This run uses the IHP SG13G2 PDK with a modified .lib file. The gates' delay, capacitance and power values were changed, so the results differ from those of the original IHP SG13G2. The other PDK files (.lef, .gds, wire RC) are unchanged.

### config.mk
export PLATFORM = ihp-sg13g2
export DESIGN_NAME = maxpool_stage
export DESIGN_NICKNAME = d
export VERILOG_FILES = /design/src/rtl/maxpool_stage.sv
export SDC_FILE = /design/constraint.sdc
export NUM_CORES = 1
export LEC_CHECK = 0
export BUFFER_PORTS_ARGS = -buffer_cell sg13g2_buf_2
export CELL_PAD_IN_SITES_DETAIL_PLACEMENT = 1
export CELL_PAD_IN_SITES_GLOBAL_PLACEMENT = 2
export CORE_AREA = 20 20 335 338
export DETAILED_ROUTE_END_ITERATION = 16
export DIE_AREA = 0 0 355 358
export GPL_ROUTABILITY_DRIVEN = 1
export LIB_FILES = /design/modified/sg13g2_stdcell_typ_1p20V_25C.lib
export PLACE_DENSITY = 0.95
export SYNTH_ARGS = -nofsm -noshare
export SYNTH_HDL_FRONTEND = slang
export SYNTH_SLANG_ARGS = --single-unit
export TNS_END_PERCENT = 30
### constraint.sdc
create_clock -name clk -period 7.5 [get_ports clk]
set_input_delay 1.875 -clock clk [delete_from_list [all_inputs] [get_ports clk]]
set_output_delay 1.875 -clock clk [all_outputs]
set_load 0.1 [all_outputs]
### src/rtl/maxpool_stage.sv
// maxpool_stage: 2x2 stride-2 signed int8 max pooling over packed 64-bit BRAM words.
// Define MAXPOOL_RELU_EN to clamp every pooled byte at zero.
module maxpool_stage #(
  parameter int ADDR_W     = 12,
  parameter int ROW_STRIDE = 128,
  parameter int RD_LAT     = 1
) (
  input  logic              clk,
  input  logic              rst,
  input  logic              start,
  input  logic [ADDR_W-1:0] in_base,
  input  logic [ADDR_W-1:0] out_base,
  input  logic [7:0]        row_words,
  input  logic [6:0]        row_pairs,
  output logic              busy,
  output logic              done,
  output logic              rd_en,
  output logic [ADDR_W-1:0] rd_addr,
  input  logic [63:0]       rd_data,
  output logic              we,
  output logic [ADDR_W-1:0] wr_addr,
  output logic [63:0]       wr_data
);

  localparam logic [ADDR_W-1:0] STRIDE  = ADDR_W'(ROW_STRIDE);
  localparam logic [ADDR_W-1:0] STRIDE2 = ADDR_W'(2 * ROW_STRIDE);
  localparam logic [ADDR_W-1:0] ONE     = ADDR_W'(1);
  localparam int unused_rd_lat = RD_LAT;

  typedef enum logic [2:0] {
    IDLE, RD0, RD1, RD2, RD3, CAP, WR, DONE
  } state_t;

  state_t state, nxt;

  logic [ADDR_W-1:0] in_row, out_row;
  logic [ADDR_W-1:0] top0, bot0;
  logic [6:0]        cols, rows, c, r;
  logic [63:0]       t0_q, b0_q, t1_q, pooled;
  logic              go, c_last, r_last;
  logic              unused_bit;

  assign unused_bit = row_words[0];
  assign go     = start && (row_words[7:1] != 7'd0)
                        && (row_pairs != 7'd0);
  assign c_last = (c == cols - 7'd1);
  assign r_last = (r == rows - 7'd1);
  assign top0   = in_row + ADDR_W'({c, 1'b0});
  assign bot0   = top0 + STRIDE;

  function automatic logic [7:0] pool4(
    input logic [7:0] a,
    input logic [7:0] b,
    input logic [7:0] d,
    input logic [7:0] e
  );
    logic signed [7:0] m;
    m = $signed(a);
    if ($signed(b) > m) m = $signed(b);
    if ($signed(d) > m) m = $signed(d);
    if ($signed(e) > m) m = $signed(e);
`ifdef MAXPOOL_RELU_EN
    if (m[7]) m = '0;
`endif
    return m;
  endfunction

  // bot1 is consumed straight off rd_data in CAP
  always_comb begin
    pooled = '0;
    for (int j = 0; j < 4; j++) begin
      pooled[63-8*j -: 8] = pool4(
        t0_q[63-16*j -: 8], t0_q[55-16*j -: 8],
        b0_q[63-16*j -: 8], b0_q[55-16*j -: 8]);
      pooled[31-8*j -: 8] = pool4(
        t1_q[63-16*j -: 8], t1_q[55-16*j -: 8],
        rd_data[63-16*j -: 8], rd_data[55-16*j -: 8]);
    end
  end

  always_comb begin
    nxt     = state;
    rd_en   = 1'b0;
    rd_addr = '0;
    we      = 1'b0;
    busy    = 1'b1;
    done    = 1'b0;
    unique case (state)
      IDLE: begin
        busy = 1'b0;
        if (go) nxt = RD0;
      end
      RD0: begin
        rd_en   = 1'b1;
        rd_addr = top0;
        nxt     = RD1;
      end
      RD1: begin
        rd_en   = 1'b1;
        rd_addr = bot0;
        nxt     = RD2;
      end
      RD2: begin
        rd_en   = 1'b1;
        rd_addr = top0 + ONE;
        nxt     = RD3;
      end
      RD3: begin
        rd_en   = 1'b1;
        rd_addr = bot0 + ONE;
        nxt     = CAP;
      end
      CAP: nxt = WR;
      WR: begin
        we  = 1'b1;
        nxt = (c_last && r_last) ? DONE : RD0;
      end
      DONE: begin
        busy = 1'b0;
        done = 1'b1;
        nxt  = IDLE;
      end
      default: nxt = IDLE;
    endcase
  end

  always_ff @(posedge clk) begin
    if (rst) begin
      state   <= IDLE;
      in_row  <= '0;
      out_row <= '0;
      cols    <= '0;
      rows    <= '0;
      c       <= '0;
      r       <= '0;
      t0_q    <= '0;
      b0_q    <= '0;
      t1_q    <= '0;
      wr_addr <= '0;
      wr_data <= '0;
    end else begin
      state <= nxt;
      unique case (state)
        IDLE: begin
          if (go) begin
            in_row  <= in_base;
            out_row <= out_base;
            cols    <= row_words[7:1];
            rows    <= row_pairs;
            c       <= '0;
            r       <= '0;
          end
        end
        RD1: t0_q <= rd_data;
        RD2: b0_q <= rd_data;
        RD3: t1_q <= rd_data;
        CAP: begin
          wr_addr <= out_row + ADDR_W'(c);
          wr_data <= pooled;
        end
        WR: begin
          if (c_last) begin
            c       <= '0;
            r       <= r + 7'd1;
            in_row  <= in_row + STRIDE2;
            out_row <= out_row + STRIDE;
          end else begin
            c <= c + 7'd1;
          end
        end
        default: ;
      endcase
    end
  end

endmodule

### ihp-sg13g2_excerpts/config.mk
# Excerpt of ihp-sg13g2/config.mk
# A value set with ?= is a default, which the design's own settings replace.
export DONT_USE_CELLS += \
sg13g2_lgcp_1 \
sg13g2_sighold \
sg13g2_slgcp_1 \
sg13g2_dfrbp_2
export MIN_ROUTING_LAYER    ?= Metal2
export MAX_ROUTING_LAYER    ?= Metal5
### ihp-sg13g2_excerpts/tech.lef
# Excerpt of ihp-sg13g2/lef/sg13g2_tech.lef
LAYER Metal1
  TYPE ROUTING ;
  DIRECTION HORIZONTAL ;
  PITCH 0.42 ;
  WIDTH 0.16 ;
END Metal1
LAYER Metal2
  TYPE ROUTING ;
  DIRECTION VERTICAL ;
  PITCH 0.48 ;
  WIDTH 0.20 ;
END Metal2
LAYER Metal3
  TYPE ROUTING ;
  DIRECTION HORIZONTAL ;
  PITCH 0.42 ;
  WIDTH 0.20 ;
END Metal3
LAYER Metal4
  TYPE ROUTING ;
  DIRECTION VERTICAL ;
  PITCH 0.48 ;
  WIDTH 0.20 ;
END Metal4
LAYER Metal5
  TYPE ROUTING ;
  DIRECTION HORIZONTAL ;
  PITCH 0.42 ;
  WIDTH 0.20 ;
END Metal5
# Excerpt of ihp-sg13g2/lef/sg13g2_stdcell.lef
SITE CoreSite
  CLASS CORE ;
  SIZE 0.48 BY 3.78 ;
END CoreSite
### ihp-sg13g2_excerpts/setRC.tcl
# Excerpt of ihp-sg13g2/setRC.tcl
# Resistance in kohm and capacitance in pF, per um of wire. Final timing uses extracted values instead.
set_layer_rc -layer Metal2 -resistance 2.53519E-03 -capacitance 1.69121E-04
set_layer_rc -layer Metal3 -resistance 1.54329E-03 -capacitance 1.82832E-04
set_layer_rc -layer Metal4 -resistance 6.31424E-04 -capacitance 1.66454E-04
set_layer_rc -layer Metal5 -resistance 6.84051E-04 -capacitance 8.57431E-05
set_wire_rc -signal -resistance 2.07259E-03 -capacitance 1.73072E-04
set_wire_rc -clock -resistance 2.48603E-03 -capacitance 1.44812E-04
### ihp-sg13g2_excerpts/modified/cells.lib
/* modified .lib (not the original values) */
/* Excerpt of the modified library that the flow read. It holds, for a selection of cell families,
   the type with the most instances after synthesis of run 1. Some cells of the worst setup path
   after synthesis of run 1 are included. Delay tables are given for some arcs of that path, cut to
   the rows and columns near its slews and loads. Where several tables fit an arc's edges, the
   slowest sets its delay; tables that set no delay on this path are left out. The other tables are
   samples, cut to their first index points. Other cells, attributes and tables are omitted. */
/* /design/modified/sg13g2_stdcell_typ_1p20V_25C.lib (modified) */
library (sg13g2_stdcell_typ_1p20V_25C) {
  delay_model : table_lookup;
  capacitive_load_unit (1,pf);
  leakage_power_unit : "1pW";
  time_unit : "1ns";
  voltage_unit : "1V";
  nom_voltage : 1.2;
  power_lut_template (POWER_7x7ds1) {
    variable_1 : input_transition_time;
    variable_2 : total_output_net_capacitance;
  }
  lu_table_template (TIMING_DELAY_7x7ds1) {
    variable_1 : input_net_transition;
    variable_2 : total_output_net_capacitance;
  }
  power_lut_template (passive_POWER_7x1ds1) {
    variable_1 : input_transition_time;
  }
  cell (sg13g2_a21o_1) {
    area : 12.7008;
    pin (X) {
      direction : "output";
      function : "((A1*A2)+B1)";
      timing () {
        related_pin : "A1";
        timing_sense : positive_unate;
        timing_type : combinational;
        when : "!B1";
        cell_rise (TIMING_DELAY_7x7ds1) {
          index_1 ("0.0966, 0.174");
          index_2 ("0.001, 0.0234");
          values ( \
            "0.115477, 0.185584", \
            "0.140646, 0.211866" \
          );
        }
      }
    }
    pin (A1) {
      direction : "input";
      capacitance : 0.00364156;
    }
    pin (A2) {
      direction : "input";
      capacitance : 0.00376184;
    }
    pin (B1) {
      direction : "input";
      capacitance : 0.00352638;
    }
  }
  cell (sg13g2_a21oi_1) {
    area : 9.072;
    cell_leakage_power : 125.925;
    pin (Y) {
      direction : "output";
      function : "!((A1*A2)+B1)";
      internal_power () {
        related_pin : "B1";
        rise_power (POWER_7x7ds1) {
          index_1 ("0.0186, 0.0966");
          index_2 ("0.001, 0.0234, 0.039");
          values ( \
            "0.0025355, 0.00304138, 0.00299471", \
            "0.00246829, 0.00276001, 0.00281431" \
          );
        }
      }
    }
    pin (A1) {
      direction : "input";
      capacitance : 0.00403865;
    }
    pin (A2) {
      direction : "input";
      capacitance : 0.00408632;
    }
    pin (B1) {
      direction : "input";
      capacitance : 0.00385691;
    }
  }
  cell (sg13g2_and2_1) {
    area : 9.072;
    cell_leakage_power : 185.774;
    pin (X) {
      direction : "output";
      function : "(A*B)";
      timing () {
        related_pin : "B";
        timing_sense : positive_unate;
        timing_type : combinational;
        cell_fall (TIMING_DELAY_7x7ds1) {
          index_1 ("0.0186, 0.0966, 0.174");
          index_2 ("0.001, 0.0234");
          values ( \
            "0.0632881, 0.121504", \
            "0.100287, 0.159668", \
            "0.124488, 0.185257" \
          );
        }
      }
    }
    pin (A) {
      direction : "input";
      capacitance : 0.00256799;
    }
    pin (B) {
      direction : "input";
      capacitance : 0.00256148;
    }
  }
  cell (sg13g2_buf_1) {
    area : 7.2576;
    cell_leakage_power : 123.555;
    pin (X) {
      direction : "output";
      function : "A";
      timing () {
        related_pin : "A";
        timing_sense : positive_unate;
        timing_type : combinational;
        cell_rise (TIMING_DELAY_7x7ds1) {
          index_1 ("0.0186, 0.0966, 0.174");
          index_2 ("0.0234, 0.039");
          values ( \
            "0.118774, 0.163658", \
            "0.153705, 0.198661", \
            "0.175902, 0.220773" \
          );
        }
      }
    }
    pin (A) {
      direction : "input";
      capacitance : 0.00316875;
    }
  }
  cell (sg13g2_dfrbpq_1) {
    area : 48.9888;
    cell_leakage_power : 980.191;
    pin (Q) {
      direction : "output";
      function : "IQ";
      timing () {
        related_pin : "CLK";
        timing_sense : non_unate;
        timing_type : rising_edge;
        cell_fall (TIMING_DELAY_7x7ds1) {
          index_1 ("0.0186, 0.0966");
          index_2 ("0.001, 0.0234, 0.039");
          values ( \
            "0.101828, 0.138018, 0.160862", \
            "0.12665, 0.162923, 0.185858" \
          );
        }
      }
    }
    pin (CLK) {
      direction : "input";
      capacitance : 0.00351749;
      internal_power () {
        rise_power (passive_POWER_7x1ds1) {
          index_1 ("0.0186, 0.0966");
          values ( \
            "0.0121515, 0.0117266" \
          );
        }
      }
    }
    pin (D) {
      direction : "input";
      capacitance : 0.00180292;
    }
    pin (RESET_B) {
      direction : "input";
      capacitance : 0.00646006;
    }
    ff (IQ,IQN) {
      clear : "RESET_B'";
      clocked_on : "CLK";
      next_state : "D";
    }
  }
  cell (sg13g2_inv_1) {
    area : 5.4432;
    cell_leakage_power : 108.366;
    pin (Y) {
      direction : "output";
      function : "!(A)";
      timing () {
        related_pin : "A";
        timing_sense : negative_unate;
        timing_type : combinational;
        cell_rise (TIMING_DELAY_7x7ds1) {
          index_1 ("0.0186, 0.0966");
          index_2 ("0.001, 0.0234");
          values ( \
            "0.0168631, 0.0696155", \
            "0.0326634, 0.104451" \
          );
        }
      }
    }
    pin (A) {
      direction : "input";
      capacitance : 0.00266673;
    }
  }
  cell (sg13g2_mux2_1) {
    area : 18.144;
    cell_leakage_power : 253.729;
    pin (X) {
      direction : "output";
      function : "(!S*A0)+(S*A1)";
      timing () {
        related_pin : "A0";
        timing_sense : positive_unate;
        timing_type : combinational;
        cell_rise (TIMING_DELAY_7x7ds1) {
          index_1 ("0.0186, 0.0966, 0.174");
          index_2 ("0.001, 0.0234, 0.039");
          values ( \
            "0.0458799, 0.0868911, 0.112669", \
            "0.0665036, 0.107708, 0.133542", \
            "0.0805379, 0.122261, 0.148178" \
          );
        }
      }
    }
    pin (A0) {
      direction : "input";
      capacitance : 0.00316983;
    }
    pin (A1) {
      direction : "input";
      capacitance : 0.00328846;
    }
    pin (S) {
      direction : "input";
      capacitance : 0.00575735;
    }
  }
  cell (sg13g2_nand2_1) {
    area : 7.2576;
    cell_leakage_power : 162.491;
    pin (Y) {
      direction : "output";
      function : "!(A*B)";
      internal_power () {
        related_pin : "B";
        rise_power (POWER_7x7ds1) {
          index_1 ("0.0186, 0.0966, 0.174");
          index_2 ("0.001, 0.0234, 0.039");
          values ( \
            "0.00212915, 0.00229019, 0.00226325", \
            "0.00196264, 0.0021416, 0.00214727", \
            "0.00208962, 0.00207429, 0.00211479" \
          );
        }
      }
    }
    pin (A) {
      direction : "input";
      capacitance : 0.00285707;
    }
    pin (B) {
      direction : "input";
      capacitance : 0.00294834;
    }
  }
  cell (sg13g2_nand2b_1) {
    area : 9.072;
    pin (Y) {
      direction : "output";
      function : "!(!A_N*B)";
      timing () {
        related_pin : "B";
        timing_sense : negative_unate;
        timing_type : combinational;
        cell_rise (TIMING_DELAY_7x7ds1) {
          index_1 ("0.0186, 0.0966");
          index_2 ("0.001, 0.0234");
          values ( \
            "0.0264183, 0.0913921", \
            "0.0528626, 0.135166" \
          );
        }
      }
    }
    pin (A_N) {
      direction : "input";
      capacitance : 0.00221976;
    }
    pin (B) {
      direction : "input";
      capacitance : 0.00299512;
    }
  }
  cell (sg13g2_nor2_1) {
    area : 7.2576;
    cell_leakage_power : 85.4112;
    pin (Y) {
      direction : "output";
      function : "!(A+B)";
      timing () {
        related_pin : "B";
        timing_sense : negative_unate;
        timing_type : combinational;
        cell_fall (TIMING_DELAY_7x7ds1) {
          index_1 ("0.0186, 0.0966, 0.174");
          index_2 ("0.001, 0.0234, 0.039");
          values ( \
            "0.0118469, 0.0398199, 0.0584339", \
            "0.0233261, 0.0646817, 0.0848831", \
            "0.0294535, 0.0832448, 0.107022" \
          );
        }
      }
    }
    pin (A) {
      direction : "input";
      capacitance : 0.0035576;
    }
    pin (B) {
      direction : "input";
      capacitance : 0.0034153;
    }
  }
  cell (sg13g2_o21ai_1) {
    area : 9.072;
    cell_leakage_power : 248.214;
    pin (Y) {
      direction : "output";
      function : "!((A1+A2)*B1)";
      timing () {
        related_pin : "A2";
        timing_sense : negative_unate;
        timing_type : combinational;
        cell_fall (TIMING_DELAY_7x7ds1) {
          index_1 ("0.0186, 0.0966, 0.174");
          index_2 ("0.001, 0.0234");
          values ( \
            "0.0239867, 0.0815405", \
            "0.038165, 0.102932", \
            "0.0459155, 0.120568" \
          );
        }
      }
    }
    pin (A1) {
      direction : "input";
      capacitance : 0.00394471;
    }
    pin (A2) {
      direction : "input";
      capacitance : 0.0039085;
    }
    pin (B1) {
      direction : "input";
      capacitance : 0.00375527;
    }
  }
  cell (sg13g2_or2_1) {
    area : 9.072;
    cell_leakage_power : 252.769;
    pin (X) {
      direction : "output";
      function : "(A+B)";
      timing () {
        related_pin : "A";
        timing_sense : positive_unate;
        timing_type : combinational;
        cell_rise (TIMING_DELAY_7x7ds1) {
          index_1 ("0.0186, 0.0966, 0.174");
          index_2 ("0.001, 0.0234, 0.039");
          values ( \
            "0.040584, 0.0880855, 0.119357", \
            "0.0673419, 0.11522, 0.14653", \
            "0.0845978, 0.133102, 0.164382" \
          );
        }
      }
    }
    pin (A) {
      direction : "input";
      capacitance : 0.00338219;
    }
    pin (B) {
      direction : "input";
      capacitance : 0.00314705;
    }
  }
  cell (sg13g2_tiehi) {
    area : 7.2576;
    cell_leakage_power : 62.1307;
    pin (L_HI) {
      direction : "output";
      function : "1";
    }
  }
  cell (sg13g2_xnor2_1) {
    area : 14.5152;
    cell_leakage_power : 264.883;
    pin (Y) {
      direction : "output";
      function : "!(A^B)";
      timing () {
        related_pin : "B";
        timing_sense : positive_unate;
        timing_type : combinational;
        when : "A";
        cell_rise (TIMING_DELAY_7x7ds1) {
          index_1 ("0.0186, 0.0966");
          index_2 ("0.001, 0.0234, 0.039");
          values ( \
            "0.043566, 0.0863334, 0.113731", \
            "0.0642118, 0.107944, 0.135596" \
          );
        }
      }
      timing () {
        related_pin : "B";
        timing_sense : non_unate;
        timing_type : combinational;
        cell_rise (TIMING_DELAY_7x7ds1) {
          index_1 ("0.0186, 0.0966, 0.174");
          index_2 ("0.001, 0.0234");
          values ( \
            "0.0301696, 0.115334", \
            "0.048281, 0.138383", \
            "0.0596397, 0.160318" \
          );
        }
      }
    }
    pin (A) {
      direction : "input";
      capacitance : 0.00601532;
    }
    pin (B) {
      direction : "input";
      capacitance : 0.00544449;
    }
  }
}
(results with the modified .lib)
# ---- After elaboration in Yosys (flattened, before gate mapping)
# Index checks and enable logic that the tools add are counted.
dict set report word_totals {
  inputBits 106
  ff_bits 323
}
dict set report op_classes {
  addsub 11
  n_mux 43
  eq_ne 11
  n_lt_le_gt_ge 24
  n_reduce_logical 12
}
# op n
set op_table {}
lappend op_table {{> comparator 8 bit} 24}
lappend op_table {{2-to-1 mux 8 bit} 24}
lappend op_table {{2-to-1 mux 12 bit} 4}
lappend op_table {{case mux 12 bit (2 select lines)} 2}
lappend op_table {{case mux 12 bit (4 select lines)} 1}
lappend op_table {{case mux 7 bit (2 select lines)} 2}
lappend op_table {{adder 12 x 1 -> 12 bit (second input constant)} 2}
lappend op_table {{adder 12 x 8 -> 12 bit (second input constant)} 2}
lappend op_table {{case mux 3 bit (8 select lines)} 1}
lappend op_table {{2-to-1 mux 7 bit} 3}
lappend op_table {{adder 7 x 1 -> 7 bit (second input constant)} 2}
lappend op_table {{equality test 7 bit} 2}
lappend op_table {{nonzero test 7 bit} 2}
lappend op_table {{subtractor 7 x 1 -> 7 bit (second input constant)} 2}
lappend op_table {{adder 12 x 7 -> 12 bit} 1}
lappend op_table {{adder 12 x 8 -> 12 bit} 1}
lappend op_table {{adder 12 x 9 -> 12 bit (second input constant)} 1}
lappend op_table {{equality test 3 bit (second input constant)} 4}
lappend op_table {{equality test 3 x 2 -> 1 bit (second input constant)} 2}
lappend op_table {{2-to-1 mux 3 bit} 2}
lappend op_table {{2-to-1 mux 1 bit} 4}
lappend op_table {{!= test 2 bit (second input constant)} 2}
lappend op_table {{AND reduction 2 bit} 2}
lappend op_table {{OR reduction 4 bit} 1}
lappend op_table {{other kinds (6)} 8}

# ---- Longest topological paths before layout
# Gate-level depths: netlist of run 1.
dict set report depth {
  ltp_word 6
  mapped_depth 24
}

# ---- Worst setup path before layout of run 1
# OpenSTA, ideal clock, no wires.
dict set report synth_path {
  kind {register to output}
  startpoint {register in_row[1]}
  endpoint {output rd_addr[11]}
  path_slack_ns 3.441
  stages_incl_launch_ff 19
  t_arrival_ns 2.184
  n_path_buf 3
  cell_sequence {dfrbpq_1 buf_1 and2_1 buf_1 a221oi_1 o21ai_1 a21oi_1 a21o_1 o21ai_1 a21o_1 nand2b_1 buf_1 a21oi_1 o21ai_1 nor2_1 xnor2_1 xnor2_1 a21oi_1 o21ai_1}
}
dict set report synth_between {
  elab_chain_len 4
  elab_cells_between_ends 5
  cone_classes {4 x add/sub; 1 x mux}
}
# item line
set synth_lines {}
lappend synth_lines {{start: declaration} 36} ;# logic [ADDR_W-1:0] in_row, out_row;
lappend synth_lines {{start signal: assignment} 146} ;# in_row <= in_base;
lappend synth_lines {{start signal: assignment} 165} ;# in_row <= in_row + STRIDE2;
lappend synth_lines {{adder 12 x 8 -> 12 bit *} 48} ;# assign top0 = in_row + ADDR_W'({c, 1'b0});
lappend synth_lines {{adder 12 x 8 -> 12 bit} 49} ;# assign bot0 = top0 + STRIDE;
lappend synth_lines {{adder 12 x 1 -> 12 bit} 110} ;# rd_addr = bot0 + ONE;
lappend synth_lines {{case mux 12 bit (4 select lines) *} 88} ;# unique case (state)
lappend synth_lines {{end: declaration} 18} ;# output logic [ADDR_W-1:0] rd_addr,
# Mark *: on every way between the ends. The rest lies on a longest branch, timed or not.

# ---- Final worst setup path of run 1
# Same ends and word-level chain as after synthesis.

# ---- Cells and area after synthesis of run 1, for the excerpt's cell types
# cell n total_area_um2
set synth_cell_usage {}
lappend synth_cell_usage {nand2_1 627 4550.5}
lappend synth_cell_usage {a21oi_1 411 3728.6}
lappend synth_cell_usage {dfrbpq_1 323 15823.4}
lappend synth_cell_usage {o21ai_1 253 2295.2}
lappend synth_cell_usage {buf_1 243 1763.6}
lappend synth_cell_usage {nor2_1 213 1545.9}
lappend synth_cell_usage {inv_1 181 985.2}
lappend synth_cell_usage {nand2b_1 93 843.7}
lappend synth_cell_usage {mux2_1 90 1633.0}
lappend synth_cell_usage {xnor2_1 48 696.7}
lappend synth_cell_usage {a21o_1 45 571.5}
lappend synth_cell_usage {or2_1 33 299.4}
lappend synth_cell_usage {and2_1 32 290.3}
lappend synth_cell_usage {tiehi 1 7.3}
lappend synth_cell_usage {{other types (26)} 545 6133.7}
lappend synth_cell_usage {{all cells} 3138 41168.0}

# ---- Cell delays on the worst setup path before layout of run 1
# OpenSTA, ideal clock, no wires.
dict set report synth_path_start {
  kind {register to output}
  launch_clock_arrival_ns 0.0000
}
# cell pins edge_in_out input_transition_ns fanout output_load_pF arc_delay_ns
set synth_path_arcs {}
lappend synth_path_arcs {dfrbpq_1 CLK->Q rise->fall 0.0000 1 0.0031 0.0993}
lappend synth_path_arcs {buf_1 A->X fall->fall 0.0136 6 0.0207 0.1021}
lappend synth_path_arcs {and2_1 B->X fall->fall 0.0741 1 0.0031 0.0952}
lappend synth_path_arcs {buf_1 A->X fall->fall 0.0236 3 0.0112 0.0825}
lappend synth_path_arcs {a221oi_1 B2->Y fall->rise 0.0457 3 0.0111 0.2056}
lappend synth_path_arcs {o21ai_1 A1->Y rise->fall 0.2046 1 0.0040 0.0674}
lappend synth_path_arcs {a21oi_1 A2->Y fall->rise 0.0397 3 0.0137 0.1364}
lappend synth_path_arcs {a21o_1 A1->X rise->rise 0.1384 2 0.0102 0.1580}
lappend synth_path_arcs {o21ai_1 A2->Y rise->fall 0.0574 3 0.0130 0.0638}
lappend synth_path_arcs {a21o_1 A2->X fall->fall 0.0574 2 0.0055 0.1278}
lappend synth_path_arcs {nand2b_1 B->Y fall->rise 0.0357 1 0.0032 0.0390}
lappend synth_path_arcs {buf_1 A->X rise->rise 0.0312 8 0.0300 0.1435}
lappend synth_path_arcs {a21oi_1 A1->Y rise->fall 0.1343 1 0.0038 0.0914}
lappend synth_path_arcs {o21ai_1 A1->Y fall->rise 0.0620 3 0.0107 0.0924}
lappend synth_path_arcs {nor2_1 B->Y rise->fall 0.0868 1 0.0054 0.0297}
lappend synth_path_arcs {xnor2_1 B->Y fall->rise 0.0201 2 0.0090 0.0608}
lappend synth_path_arcs {xnor2_1 B->Y rise->rise 0.0676 1 0.0042 0.0626}
lappend synth_path_arcs {a21oi_1 A2->Y rise->fall 0.0460 1 0.0037 0.0649}
lappend synth_path_arcs {o21ai_1 A2->Y fall->rise 0.0475 1 0.1000 0.4612}
dict set report synth_path_end {
  t_arrival_ns 2.1837
  required_ns 5.6250
  path_slack_ns 3.4413
}

(results with the modified .lib)
==> key figures, run 1 <==
Run status
  – Status: finished clean

Critical path
  – Critical path class: flop to output port
  – Crit start category: flop
  – CP max-delay cell: a221oi_1
  – CP max stage delay: 0.25 ns
  – CP delay by family, top: compound AO/OA/AOI/OAI gates
  – WP buf/inv: 1
  – Arr. time, crit path: between 2 and 3 ns
  – Crit-path cells: and2_1 > a221oi_1 > o21ai_1 > a21oi_1 > a21o_1 > o21ai_1 > xnor2_1 > nand2b_1 > a21oi_1 > o21ai_1 > xnor2_1 > nor2b_1 > nand2_1 > xnor2_1 > nand2_1 > o21ai_1 > buf_2
  – WP data required: around 5.6 ns
  – Element type at the critical path end: output port
  – Crit-path max FO: 6
  – Most used cell, CP: o21ai_1

Drt
  – Initial DRT Pass Iterations: 5
  – DRC: 0
  – Iteration-0 DRC Markers: about 1.2k
  – Wirelength per Cell: approximately 29 µm
  – Antenna-violating nets left: 0
  – Vias/cell: 6.159
  – Vias: between 20k and 25k
  – Final wirelength: 104400 µm

Timing
  – Slew margin rel.: 73.69%
  – Minimum clock period: between 4 and 5 ns
  – Hold Fails Final Rpt: 0
  – Measured slew at the worst slew-check pin: 0.6596 ns
  – Setup tns final: 0 ns
  – Pins over their fanout limit: 0
  – RSZ-0062 raised after global routing: false
  – Final setup fails: 0
  – Fin. max-slew vios: 0
  – Clock skew: 0.01337 ns
  – Fmax: between 200 and 250 MHz
  – Tcrit/Tclk final: between 50% and 60%

Floorplanning
  – # Taps: 0
  – DIE HEIGHT: ~360 µm
  – Initial core utilization: around two fifths
  – Chip Width: 355 µm
  – I/O pins: a little under 200
  – Cell Rows: 83
  – Core ar.: 98640 µm²
  – Full die area: about 130000 µm²

Synth
  – Library cells used by synthesis: 40
  – Post-Syn Area: a little over 40000 µm²
  – Sequential element share of the synthesized area: 38.44%
  – Syn Area/Cell: 13.12 µm²
  – Post-synthesis cell count: between 3k and 4k
  – Ys flop type: dfrbpq_1
  – Number of synthesized register bits: 323
  – YS warnings: 1

Layout
  – Synthesis-to-layout area growth: 13.22%
  – Commonest non-fill, non-tap cell in the layout: nand2_1
  – Fin util: a little under half
  – Share of cells above drive strength 1: under 10%
  – Diodes inserted: 0
  – Commonest cells after routing, fill and taps aside: nand2_1 (627), a21oi_1 (411), dfrbpq_1 (323), tiehi (323), o21ai_1 (253)
  – Count of nets after finishing: around 3.7k

Clocking
  – CTS resizes: 0
  – Clock sinks: roughly 320
  – H-tree levels: 3
  – Post-CTS Setup Repair Bufs: 0
  – CTS tree: built
  – Clock buffer count from CTS: 50
  – Cts hold-fix bufs: 0
  – Worst-path clk slew: ~0.030 ns
  – Clock Path Buffers: 3
  – Clock tree root buffer cell: buf_16
  – Worst skew pair latency: between 0.3 and 0.4 ns

Pwr
  – Leak pwr: roughly 3500 nW
  – VDD IR max: a little under 9000 µV
  – Pwr Density: approximately 130 nW/µm²

Placed design
  – GPL Wtd Cong: between 0.5 and 0.6
  – Port Buffers: 196
  – Post-DP HPWL: around 83000 µm

Flow run
  – Max_cap viols: 0

GRT
  – First-pass GRT wire length: about 160000 µm
  – Number of global-route vias before repair: 22.68k
  – Antenna violations before repair: 0
  – Total GRT Usage: 10.49%
  – Largest net degree at the start of global routing: 9
  – Grt ovf: 0

Worst hold path
  – Worst Hold Class: flop to flop
[report_power, final]
| part | total (mW) | switching, mW | internal [mW] |
|---|---|---|---|
| sequential | 2.66 | 0.0336 | 2.63 |
| clock | 2.64 | 0.694 | 1.95 |
| combinational | 0.678 | 0.393 | 0.285 |
[synthesized netlist by cell type, types with 62 or more instances]
| cell | n | area share, % |
|---|---|---|
| inv_1 | 181 | 2.4 |
| buf_1 | 243 | 4.3 |
| mux2_1 | 90 | 4.0 |
| nor3_1 | 62 | 1.4 |
| nand3_1 | 95 | 2.1 |
| nor2_1 | 213 | 3.8 |
| a21oi_1 | 411 | 9.1 |
| o21ai_1 | 253 | 5.6 |
| dfrbpq_1 | 323 | 38 |
| nand2b_1 | 93 | 2.0 |
| a22oi_1 | 68 | 1.8 |
| nor2b_1 | 63 | 1.4 |
| nand2_1 | 627 | 11 |
[layer usage]
layer | global-route usage (%) | vias up | wire length, µm | share of wire [%]
Metal5 | 0 | - | 0 | 0
Metal4 | 0.1499 | 0 | 2932 | 2.8
Metal3 | 16.25 | 478 | 45600 | 44
Metal2 | 26.65 | 10300 | 55850 | 54
Metal1 | - | 11330 | - | -
[logic make-up after synthesis]
kind of cell	count (synthesis)	share of synthesized area [%]
compound gates	834	19.82
xor+xnor	65	2.292
buf+inv	490	8.753
flops	323	38.44
mux	91	4.015
other cells	1	0.01763
simple gates	1334	26.66
[area by class of cell]
type | count | area [µm²]
multi-input cells | 2324 | 21740
tie cells | 323 | 2344
inverters | 182 | 992.5
flip-flops and latches | 323 | 15820
fillers | 7231 | 52030
clock buffers | 57 | 2586
repair buffers | 380 | 3114
clock inverters | 1 | 18.14
[stage by stage]
stage | cell area [µm²] | std cells | power (mW) | hold WS [ns] | setup WS, ns
4_1_cts | 46610 | 3590 | 5.982 | 0.1959 | 3.072
3_3_place_gp | 44010 | 3532 | 3.327 | 0.1848 | 3.417
2_1_floorplan | 43510 | 3460 | 3.246 | 0.2087 | 3.441
5_1_grt | 46610 | 3590 | 6.112 | 0.2038 | 2.870
3_5_place_dp | 44010 | 3532 | 3.352 | 0.1876 | 3.313
6_report | 46610 | 3590 | 5.982 | 0.1939 | 3.114
[state kept, by name (all words and copies together), names as in the netlist]
signal / count
in_row: 12
cols: 7
r: 7
t0_q: 64
rows: 7
b0_q: 64
wr_data: 64
state: 3
c: 7
out_row: 12
wr_addr: 12
t1_q: 64
[worst paths after layout]
kind,start,to,slack (ns),cells past startpoint
max,in_row[1]$_SDFFE_PP0P_,rd_addr[11],3.11,17
min,wr_addr[0]$_SDFFE_PP0P_,wr_addr[0]$_SDFFE_PP0P_,0.19,2
max reg2reg,t0_q[50]$_SDFFE_PP0P_,wr_data[61]$_SDFFE_PP0P_,4.25,17
min reg2reg,wr_addr[0]$_SDFFE_PP0P_,wr_addr[0]$_SDFFE_PP0P_,0.19,2
[worst register-to-register path, delay by kind of cell, from the launching register on]
kind                   cells  stage delay [ns]
DFF                        1             0.15
AOI/OAI and AO/OA          7             1.46
buffers and inverters      1             0.26
muxes                      1             0.15
and+or+nand+nor            8             1.16
Power figures use the tool's default switching activity.
==> inputs of run 2 (changes only) <==
ABC_AREA = 1   (was unset)
CORE_AREA = 20 20 356 359   (was 20 20 335 338)
DIE_AREA = 0 0 376 379   (was 0 0 355 358)
PLACE_DENSITY = 0.91   (was 0.95)
clock period = 3.85 ns   (was 7.5 ns; I/O delays follow)
(results with the modified .lib)
==> key figures, run 2 <==
Run status
  – Status: finished clean

GRT
  – Largest net degree at the start of global routing: 9 (unchanged)
  – Number of global-route vias before repair: 21.05k (-7.2%)
  – Grt ovf: 0 (unchanged)
  – Antenna violations before repair: 0 (unchanged)
  – Total GRT Usage: 8.354% (-2.1 points)
  – First-pass GRT wire length: 142500 µm (-11%)

Drt
  – DRC: 0 (unchanged)
  – Vias: 19.38k (-12%)
  – Final wirelength: 92190 µm (-12%)
  – Vias/cell: 5.478 (-11%)
  – Initial DRT Pass Iterations: 4 (-1)
  – Antenna-violating nets left: 0 (unchanged)
  – Wirelength per Cell: 26.06 µm (-10%)
  – Iteration-0 DRC Markers: 623 (-46%)

Synth
  – Synth top area share: 40.40% (+2.0 points)
  – Complex-gate fraction of the synthesized area: 14.94% (-4.9 points)
  – Largest cells by area after synthesis: dfrbpq_1 (40%), nor2_1 (11%), a21oi_1 (6.9%), nor3_1 (6.7%), o21ai_1 (5.9%)
  – Most common cell in the synthesized netlist: nor2_1
  – Multiplexer share of the synthesized area: 0.09265% (-3.9 points)
  – Number of synthesized register bits: 323 (unchanged)
  – Synth cell count leaders: nor2_1 (612), dfrbpq_1 (323), a21oi_1 (296), nor3_1 (291), inv_1 (283)
  – Post-Syn Area: 39170 µm² (-4.9%)
  – Post-synthesis xor/xnor area fraction: 2.187% (-0.11 points)
  – Syn Area/Cell: 13.23 µm² (+0.82%)
  – Library cells used by synthesis: 37 (-7.5%)
  – Largest family of logic cells by synthesized area: simple AND/OR/NAND/NOR gates
  – Sequential element share of the synthesized area: 40.40% (+2.0 points)
  – YS warnings: 1 (unchanged)
  – Area leader, netlist: dfrbpq_1
  – Post-synthesis simple-gate area fraction: 32.85% (+6.2 points)
  – Ys flop type: dfrbpq_1
  – Post-synthesis cell count: 2961 (-5.6%)

Critical path
  – CP delay by family, top: simple AND/OR/NAND/NOR gates
  – Crit start category: flop
  – WP buf/inv: 6 (+5)
  – Worst R2R Setup Slack: 1.64 ns (-2.61 ns)
  – CP Depth: 24 (+7)
  – CP max stage delay: 0.20 ns (-0.05 ns)
  – Reg2Reg Launch Point: state[2]$_SDFFE_PP0P_
  – Cells on worst reg2reg path: 12 (-5)
  – Crit-path cells: inv_4 > nor2_2 > inv_1 > o21ai_1 > nor2_1 > nor3_1 > nor3_2 > nor3_2 > nor2_1 > nor2b_2 > nor2_2 > xnor2_1 > inv_2 > nor2_2 > nand2_1 > nor2b_1 > nor2_1 > a21oi_1 > inv_1 > nand2_2 > xor2_1 > a221oi_1 > inv_1 > buf_2
  – Arr. time, crit path: 2.19 ns (-0.32 ns)
  – Crit-path max FO: 6 (unchanged)
  – WP data required: 2.89 ns (-2.73 ns)
  – Critical path class: flop to output port
  – Element type at the critical path end: output port
  – Worst setup path endpoint: rd_addr[11]
  – Reg-to-Reg End: t1_q[30]$_SDFFE_PP0P_
  – CP max-delay cell: dfrbpq_1
  – CP startpoint: c[0]$_SDFFE_PP0P_

Clocking
  – Clock buffer count from CTS: 50 (unchanged)
  – Worst-path clk slew: 0.03 ns (about the same)
  – CTS tree: built
  – Worst skew pair latency: 0.34 ns (about the same)
  – H-tree levels: 3 (unchanged)
  – CTS resizes: 0 (unchanged)
  – Clock Path Buffers: 3 (unchanged)
  – Clock tree root buffer cell: buf_16
  – Cts hold-fix bufs: 0 (unchanged)
  – Post-CTS Setup Repair Bufs: 0 (unchanged)
  – Clock sinks: 323 (unchanged)

Timing
  – RSZ-0062 raised after global routing: false
  – Tcrit/Tclk final: approximately four fifths
  – Final WS setup: 0.7020 ns (-2.413 ns)
  – Fmax: around 320 MHz
  – Pins over their fanout limit: 0 (unchanged)
  – Fin. max-slew vios: 0 (unchanged)
  – Slew margin rel.: 86.80% (+13 points)
  – Final setup fails: 0 (unchanged)
  – WHS: 0.1942 ns (+0.0003250 ns)
  – Hold Fails Final Rpt: 0 (unchanged)
  – Clock skew: 0.008316 ns (-0.005051 ns)
  – Measured slew at the worst slew-check pin: 0.3310 ns (-0.3286 ns)
  – Minimum clock period: ~3.1 ns
  – Setup tns final: 0 ns (unchanged)

Layout
  – Share of cells above drive strength 1: 16.51% (+8.7 points)
  – Final Cell Area: 45450 µm² (-2.5%)
  – Diodes inserted: 0 (unchanged)
  – Commonest cells after routing, fill and taps aside: nor2_1 (612), dfrbpq_1 (323), tiehi (323)
  – Synthesis-to-layout area growth: 16.03%
  – Commonest non-fill, non-tap cell in the layout: nor2_1
  – Count of nets after finishing: 3638 (-1.4%)

Placed design
  – GPL Wtd Cong: 0.5182 (-5.7%)
  – Post-DP HPWL: 75370 µm (-9.6%)
  – Pre-CTS setup slack: 1.005 ns (-2.308 ns)
  – Port Buffers: 196 (unchanged)
  – Post-DP Area: 42840 µm² (-2.7%)

Floorplanning
  – Chip Width: 376 µm (+5.9%)
  – DIE HEIGHT: 379 µm (+5.9%)
  – Cell Rows: 88 (+6.0%)
  – Initial core utilization: 35.09% (-6.6 points)
  – Core ar.: 111600 µm² (+13%)
  – I/O pins: 198 (unchanged)
  – Full die area: 142500 µm² (+12%)
  – # Taps: 0 (unchanged)

Pwr
  – Leak pwr: 4454 nW (+26%)
  – Overall Power: 12.58 mW (+110%)
  – Pwr Density: 276.8 nW/µm² (+120%)
  – VDD IR max: 4400 µV (-50%)

Worst hold path
  – Hold Crit Depth: 2 (unchanged)
  – Worst Hold Class: flop to flop
  – Worst min-delay path startpoint: in_row[0]$_SDFFE_PP0P_

Flow run
  – Max_cap viols: 0 (unchanged)
## run 2: cell count changes in the layout (fill, tap and decap cells not counted), moves of 102 or more
| cell | previous run | this run |
|---|---|---|
| a21oi_1 | 411 | 296 |
| inv_1 | 181 | 283 |
| nand2_1 | 627 | 34 |
| nor2_1 | 213 | 612 |
| nor2_2 | 0 | 140 |
| nor2b_1 | 63 | 224 |
| nor3_1 | 62 | 291 |
## run 2: power by group
group	internal [mW]	switching [mW]	total, mW
combinational	0.888	1.26	2.15
sequential	5.19	0.0912	5.28
clock	3.79	1.36	5.15
total	9.87	2.71	12.6
## run 2: layout make-up
type	instances	area [µm²]
multi-input combinational	2137	19610
clock inverter	1	18.14
sequential	323	15820
fill	8296	66160
clock buffer	57	2586
inverter	337	2079
tie	323	2344
timing repair buffer	360	2987
## run 2: metal layers
metal   vias up  GRT usage [%]  routed length, µm
Metal3      103          13.89              41370
Metal5        -              0                  0
Metal4        0              0                668
Metal1    10660              -                  -
Metal2     8616          20.14              50150
## run 2: worst min path at each step
stage	end	slack (ns)
4_1_cts	in_row[0]$_SDFFE_PP0P_	0.19
2_1_floorplan	in_row[0]$_SDFFE_PP0P_	0.18
3_3_place_gp	in_row[0]$_SDFFE_PP0P_	0.18
3_5_place_dp	in_row[0]$_SDFFE_PP0P_	0.19
6_report	in_row[0]$_SDFFE_PP0P_	0.19
5_1_grt	out_row[2]$_SDFFE_PP0P_	0.20
## run 2: tightest hold or removal path: stages, from the launching register on
cell	delay, ns
dfrbpq_1	0.12
nor2_1	0.03
nor3_1	0.02
## run 2: logic make-up (layout without fill, tap and decap cells)
family | Yosys count | in the layout
buffers and inverters | 500 | 755
DFF | 323 | 323
other | 1 | 323
xor gates and xnor gates | 59 | 59
muxes | 2 | 2
AOI/OAI and AO/OA | 621 | 621
and+or+nand+nor | 1455 | 1455
## run 2: stage by stage
stage          cells  util [%]
6_report        3538     40.72
5_1_grt         3538     40.72
4_1_cts         3538     40.72
3_5_place_dp    3480     38.39
3_3_place_gp    3480     38.39
2_1_floorplan   3283         -
==> inputs of run 3 (changes only) <==
clock period = 2.75 ns   (was 3.85 ns; I/O delays follow)
(results with the modified .lib)
==> key figures, run 3 (same netlist as run 2, synthesis figures left out) <==
Run status
  – Status: finished clean

Clocking
  – Worst skew pair latency: 0.34 ns (about the same)
  – Clock Path Buffers: 3 (unchanged)
  – H-tree levels: 3 (unchanged)
  – Cts hold-fix bufs: 0 (unchanged)
  – Clock sinks: 323 (unchanged)
  – Clock buffer count from CTS: 50 (unchanged)
  – CTS tree: built
  – Worst-path clk slew: 0.03 ns (about the same)
  – Clock tree root buffer cell: buf_16

Pwr
  – Pwr Density: 385.7 nW/µm² (+39%)
  – VDD IR max: 13640 µV (+210%)
  – Leak pwr: 4442 nW (-0.26%)
  – Overall Power: 17.58 mW (+40%)

GRT
  – Antenna violations before repair: 0 (unchanged)
  – Grt ovf: 0 (unchanged)
  – First-pass GRT wire length: 141200 µm (-0.95%)
  – Number of global-route vias before repair: 20.90k (-0.70%)
  – Largest net degree at the start of global routing: 9 (unchanged)
  – Total GRT Usage: 8.266% (-0.088 points)

Timing
  – Minimum clock period: 2.534 ns
  – Tcrit/Tclk final: between 90% and 100%
  – Final WS setup: 0.2163 ns (-0.4857 ns)
  – Pins over their fanout limit: 0 (unchanged)
  – Measured slew at the worst slew-check pin: 0.4387 ns (+0.1077 ns)
  – Final setup fails: 0 (unchanged)
  – Fin. max-slew vios: 0 (unchanged)
  – Hold Fails Final Rpt: 0 (unchanged)
  – Fmax: 394.7 MHz
  – RSZ-0062 raised after global routing: true
  – Clock skew: 0.009460 ns (+0.001144 ns)
  – Slew margin rel.: 82.50% (-4.3 points)

Drt
  – WL Metal3: 41280 µm (-0.22%)
  – Final wirelength: 91360 µm (-0.90%)
  – DRC: 0 (unchanged)
  – Uppermost layer routed: Metal4
  – Initial DRT Pass Iterations: 4 (unchanged)
  – Metal4 routed WL: 556 µm (-17%)
  – Vias: 19.47k (+0.44%)
  – Vias/cell: 5.485 (+0.13%)
  – Metal2 wire length: 49520 µm (-1.2%)
  – Wirelength per Cell: 25.74 µm (-1.2%)
  – Antenna-violating nets left: 0 (unchanged)
  – Iteration-0 DRC Markers: 698 (+12%)

Layout
  – Share of cells above drive strength 1: 16.82% (+0.32 points)
  – Commonest non-fill, non-tap cell in the layout: nor2_1
  – Synthesis-to-layout area growth: 16.41%
  – Commonest cells after routing, fill and taps aside: nor2_1 (608), tiehi (323), dfrbpq_1 (321)
  – Count of nets after finishing: 3649 (+0.30%)
  – Post-route insts no fill: 3549 (+0.31%)
  – Diodes inserted: 0 (unchanged)
  – Final Cell Area: 45590 µm² (+0.32%)

Floorplanning
  – Initial core utilization: 35.09% (unchanged)
  – # Taps: 0 (unchanged)
  – Core ar.: 111600 µm² (unchanged)
  – Cell Rows: 88 (unchanged)
  – I/O pins: 198 (unchanged)
  – DIE HEIGHT: 379 µm (unchanged)
  – Full die area: 142500 µm² (unchanged)
  – Chip Width: 376 µm (unchanged)

Critical path
  – Crit-path cells: xnor2_1 > o21ai_1 > nor2_2 > nor3_2 > nor3_2 > nor3_2 > nor2_1 > nor2b_2 > nor2_2 > and2_1 > nor2_1 > inv_1 > nand2_2 > nor2b_1 > nor2_2 > a21oi_1 > inv_2 > nand2_2 > xor2_1 > a221oi_1 > inv_1 > buf_8
  – CP max-delay cell: dfrbpq_2
  – Crit start category: flop
  – Cells on worst reg2reg path: 10 (-2)
  – CP Depth: 22 (-8.3%)
  – CP max stage delay: 0.15 ns (-0.05 ns)
  – Critical path class: flop to output port
  – Crit-path max FO: 6 (unchanged)
  – Worst R2R Setup Slack: 0.75 ns (-0.89 ns)
  – CP delay by family, top: simple AND/OR/NAND/NOR gates
  – Arr. time, crit path: 1.85 ns (-0.34 ns)
  – WP data required: 2.06 ns (-0.83 ns)
  – Element type at the critical path end: output port
  – WP buf/inv: 4 (-2)

Worst hold path
  – Hold Crit Depth: 2 (unchanged)
  – Worst Hold Class: flop to flop

Flow run
  – Max_cap viols: 0 (unchanged)

Placed design
  – GPL Wtd Cong: 0.5188 (+0.12%)
  – Placed cells: 3481 (+0.029%)
  – Post-DP Area: 42860 µm² (about the same)
  – Port Buffers: 196 (unchanged)
  – Pre-CTS setup slack: 0.3025 ns (-0.7023 ns)
  – Post-DP HPWL: 74490 µm (-1.2%)
-- run 3: changes by cell type in the layout (fill, tap and decap cells not counted), moves of 2 or more --
cell / delta
nor2_2: +4
buf_4: +2
nor2_1: -4
dfrbpq_1: -2
dfrbpq_2: +2
buf_1: +9
-- run 3: per-layer routing --
layer / global-route usage (%) / vias up
Metal5: 0 / -
Metal4: 0 / 0
Metal3: 13.77 / 104
Metal2: 19.90 / 8671
Metal1: - / 10690
-- run 3: cell type report --
| class | instances | area [µm²] |
|---|---|---|
| clock buffer | 57 | 2586 |
| clock inverter | 1 | 18.14 |
| fill | 8310 | 66010 |
| inverter | 337 | 2081 |
| multi-input combinational | 2137 | 19640 |
| sequential | 323 | 15830 |
| tie | 323 | 2344 |
| timing repair buffer | 371 | 3095 |
-- run 3: where the power goes --
part / internal [mW] / total (mW) / switching [mW]
Clock: 5.31 / 7.18 / 1.87
Sequential: 7.26 / 7.39 / 0.129
Combinational: 1.25 / 3.01 / 1.76
Total: 13.8 / 17.6 / 3.76
-- run 3: through the flow --
step | hold slack [ns] | utilization, % | TNS, ns
finish | 0.1904 | 40.85 | 0
global route | 0.2000 | 40.85 | -0.03896
CTS | 0.1922 | 40.75 | 0
detailed placement | 0.1866 | 38.40 | 0
global placement | 0.1848 | 38.40 | 0
floorplan | 0.1758 | - | 0
-- run 3: path summary, 6_finish.rpt --
path,start,endpoint
hold / removal,in_row[0]$_SDFFE_PP0P_,in_row[0]$_SDFFE_PP0P_
setup / recovery,c[1]$_SDFFE_PP0P_,rd_addr[11]
setup reg to reg,state[2]$_SDFFE_PP0P_,t1_q[16]$_SDFFE_PP0P_
hold reg to reg,in_row[0]$_SDFFE_PP0P_,in_row[0]$_SDFFE_PP0P_
-- run 3: timing repair --
| action | CTS | global route |
|---|---|---|
| setup buffers | 1 | 9 |
| gates resized for setup | 4 | 10 |
| pin swaps | 1 | 11 |
| endpoints found under the setup margin | 2 | 3 |
-- run 3: tightest hold or removal path, cell delays in order (launching register included) --
cell and delay [ns]:
dfrbpq_1 0.12, nor2_1 0.03, nor3_1 0.02
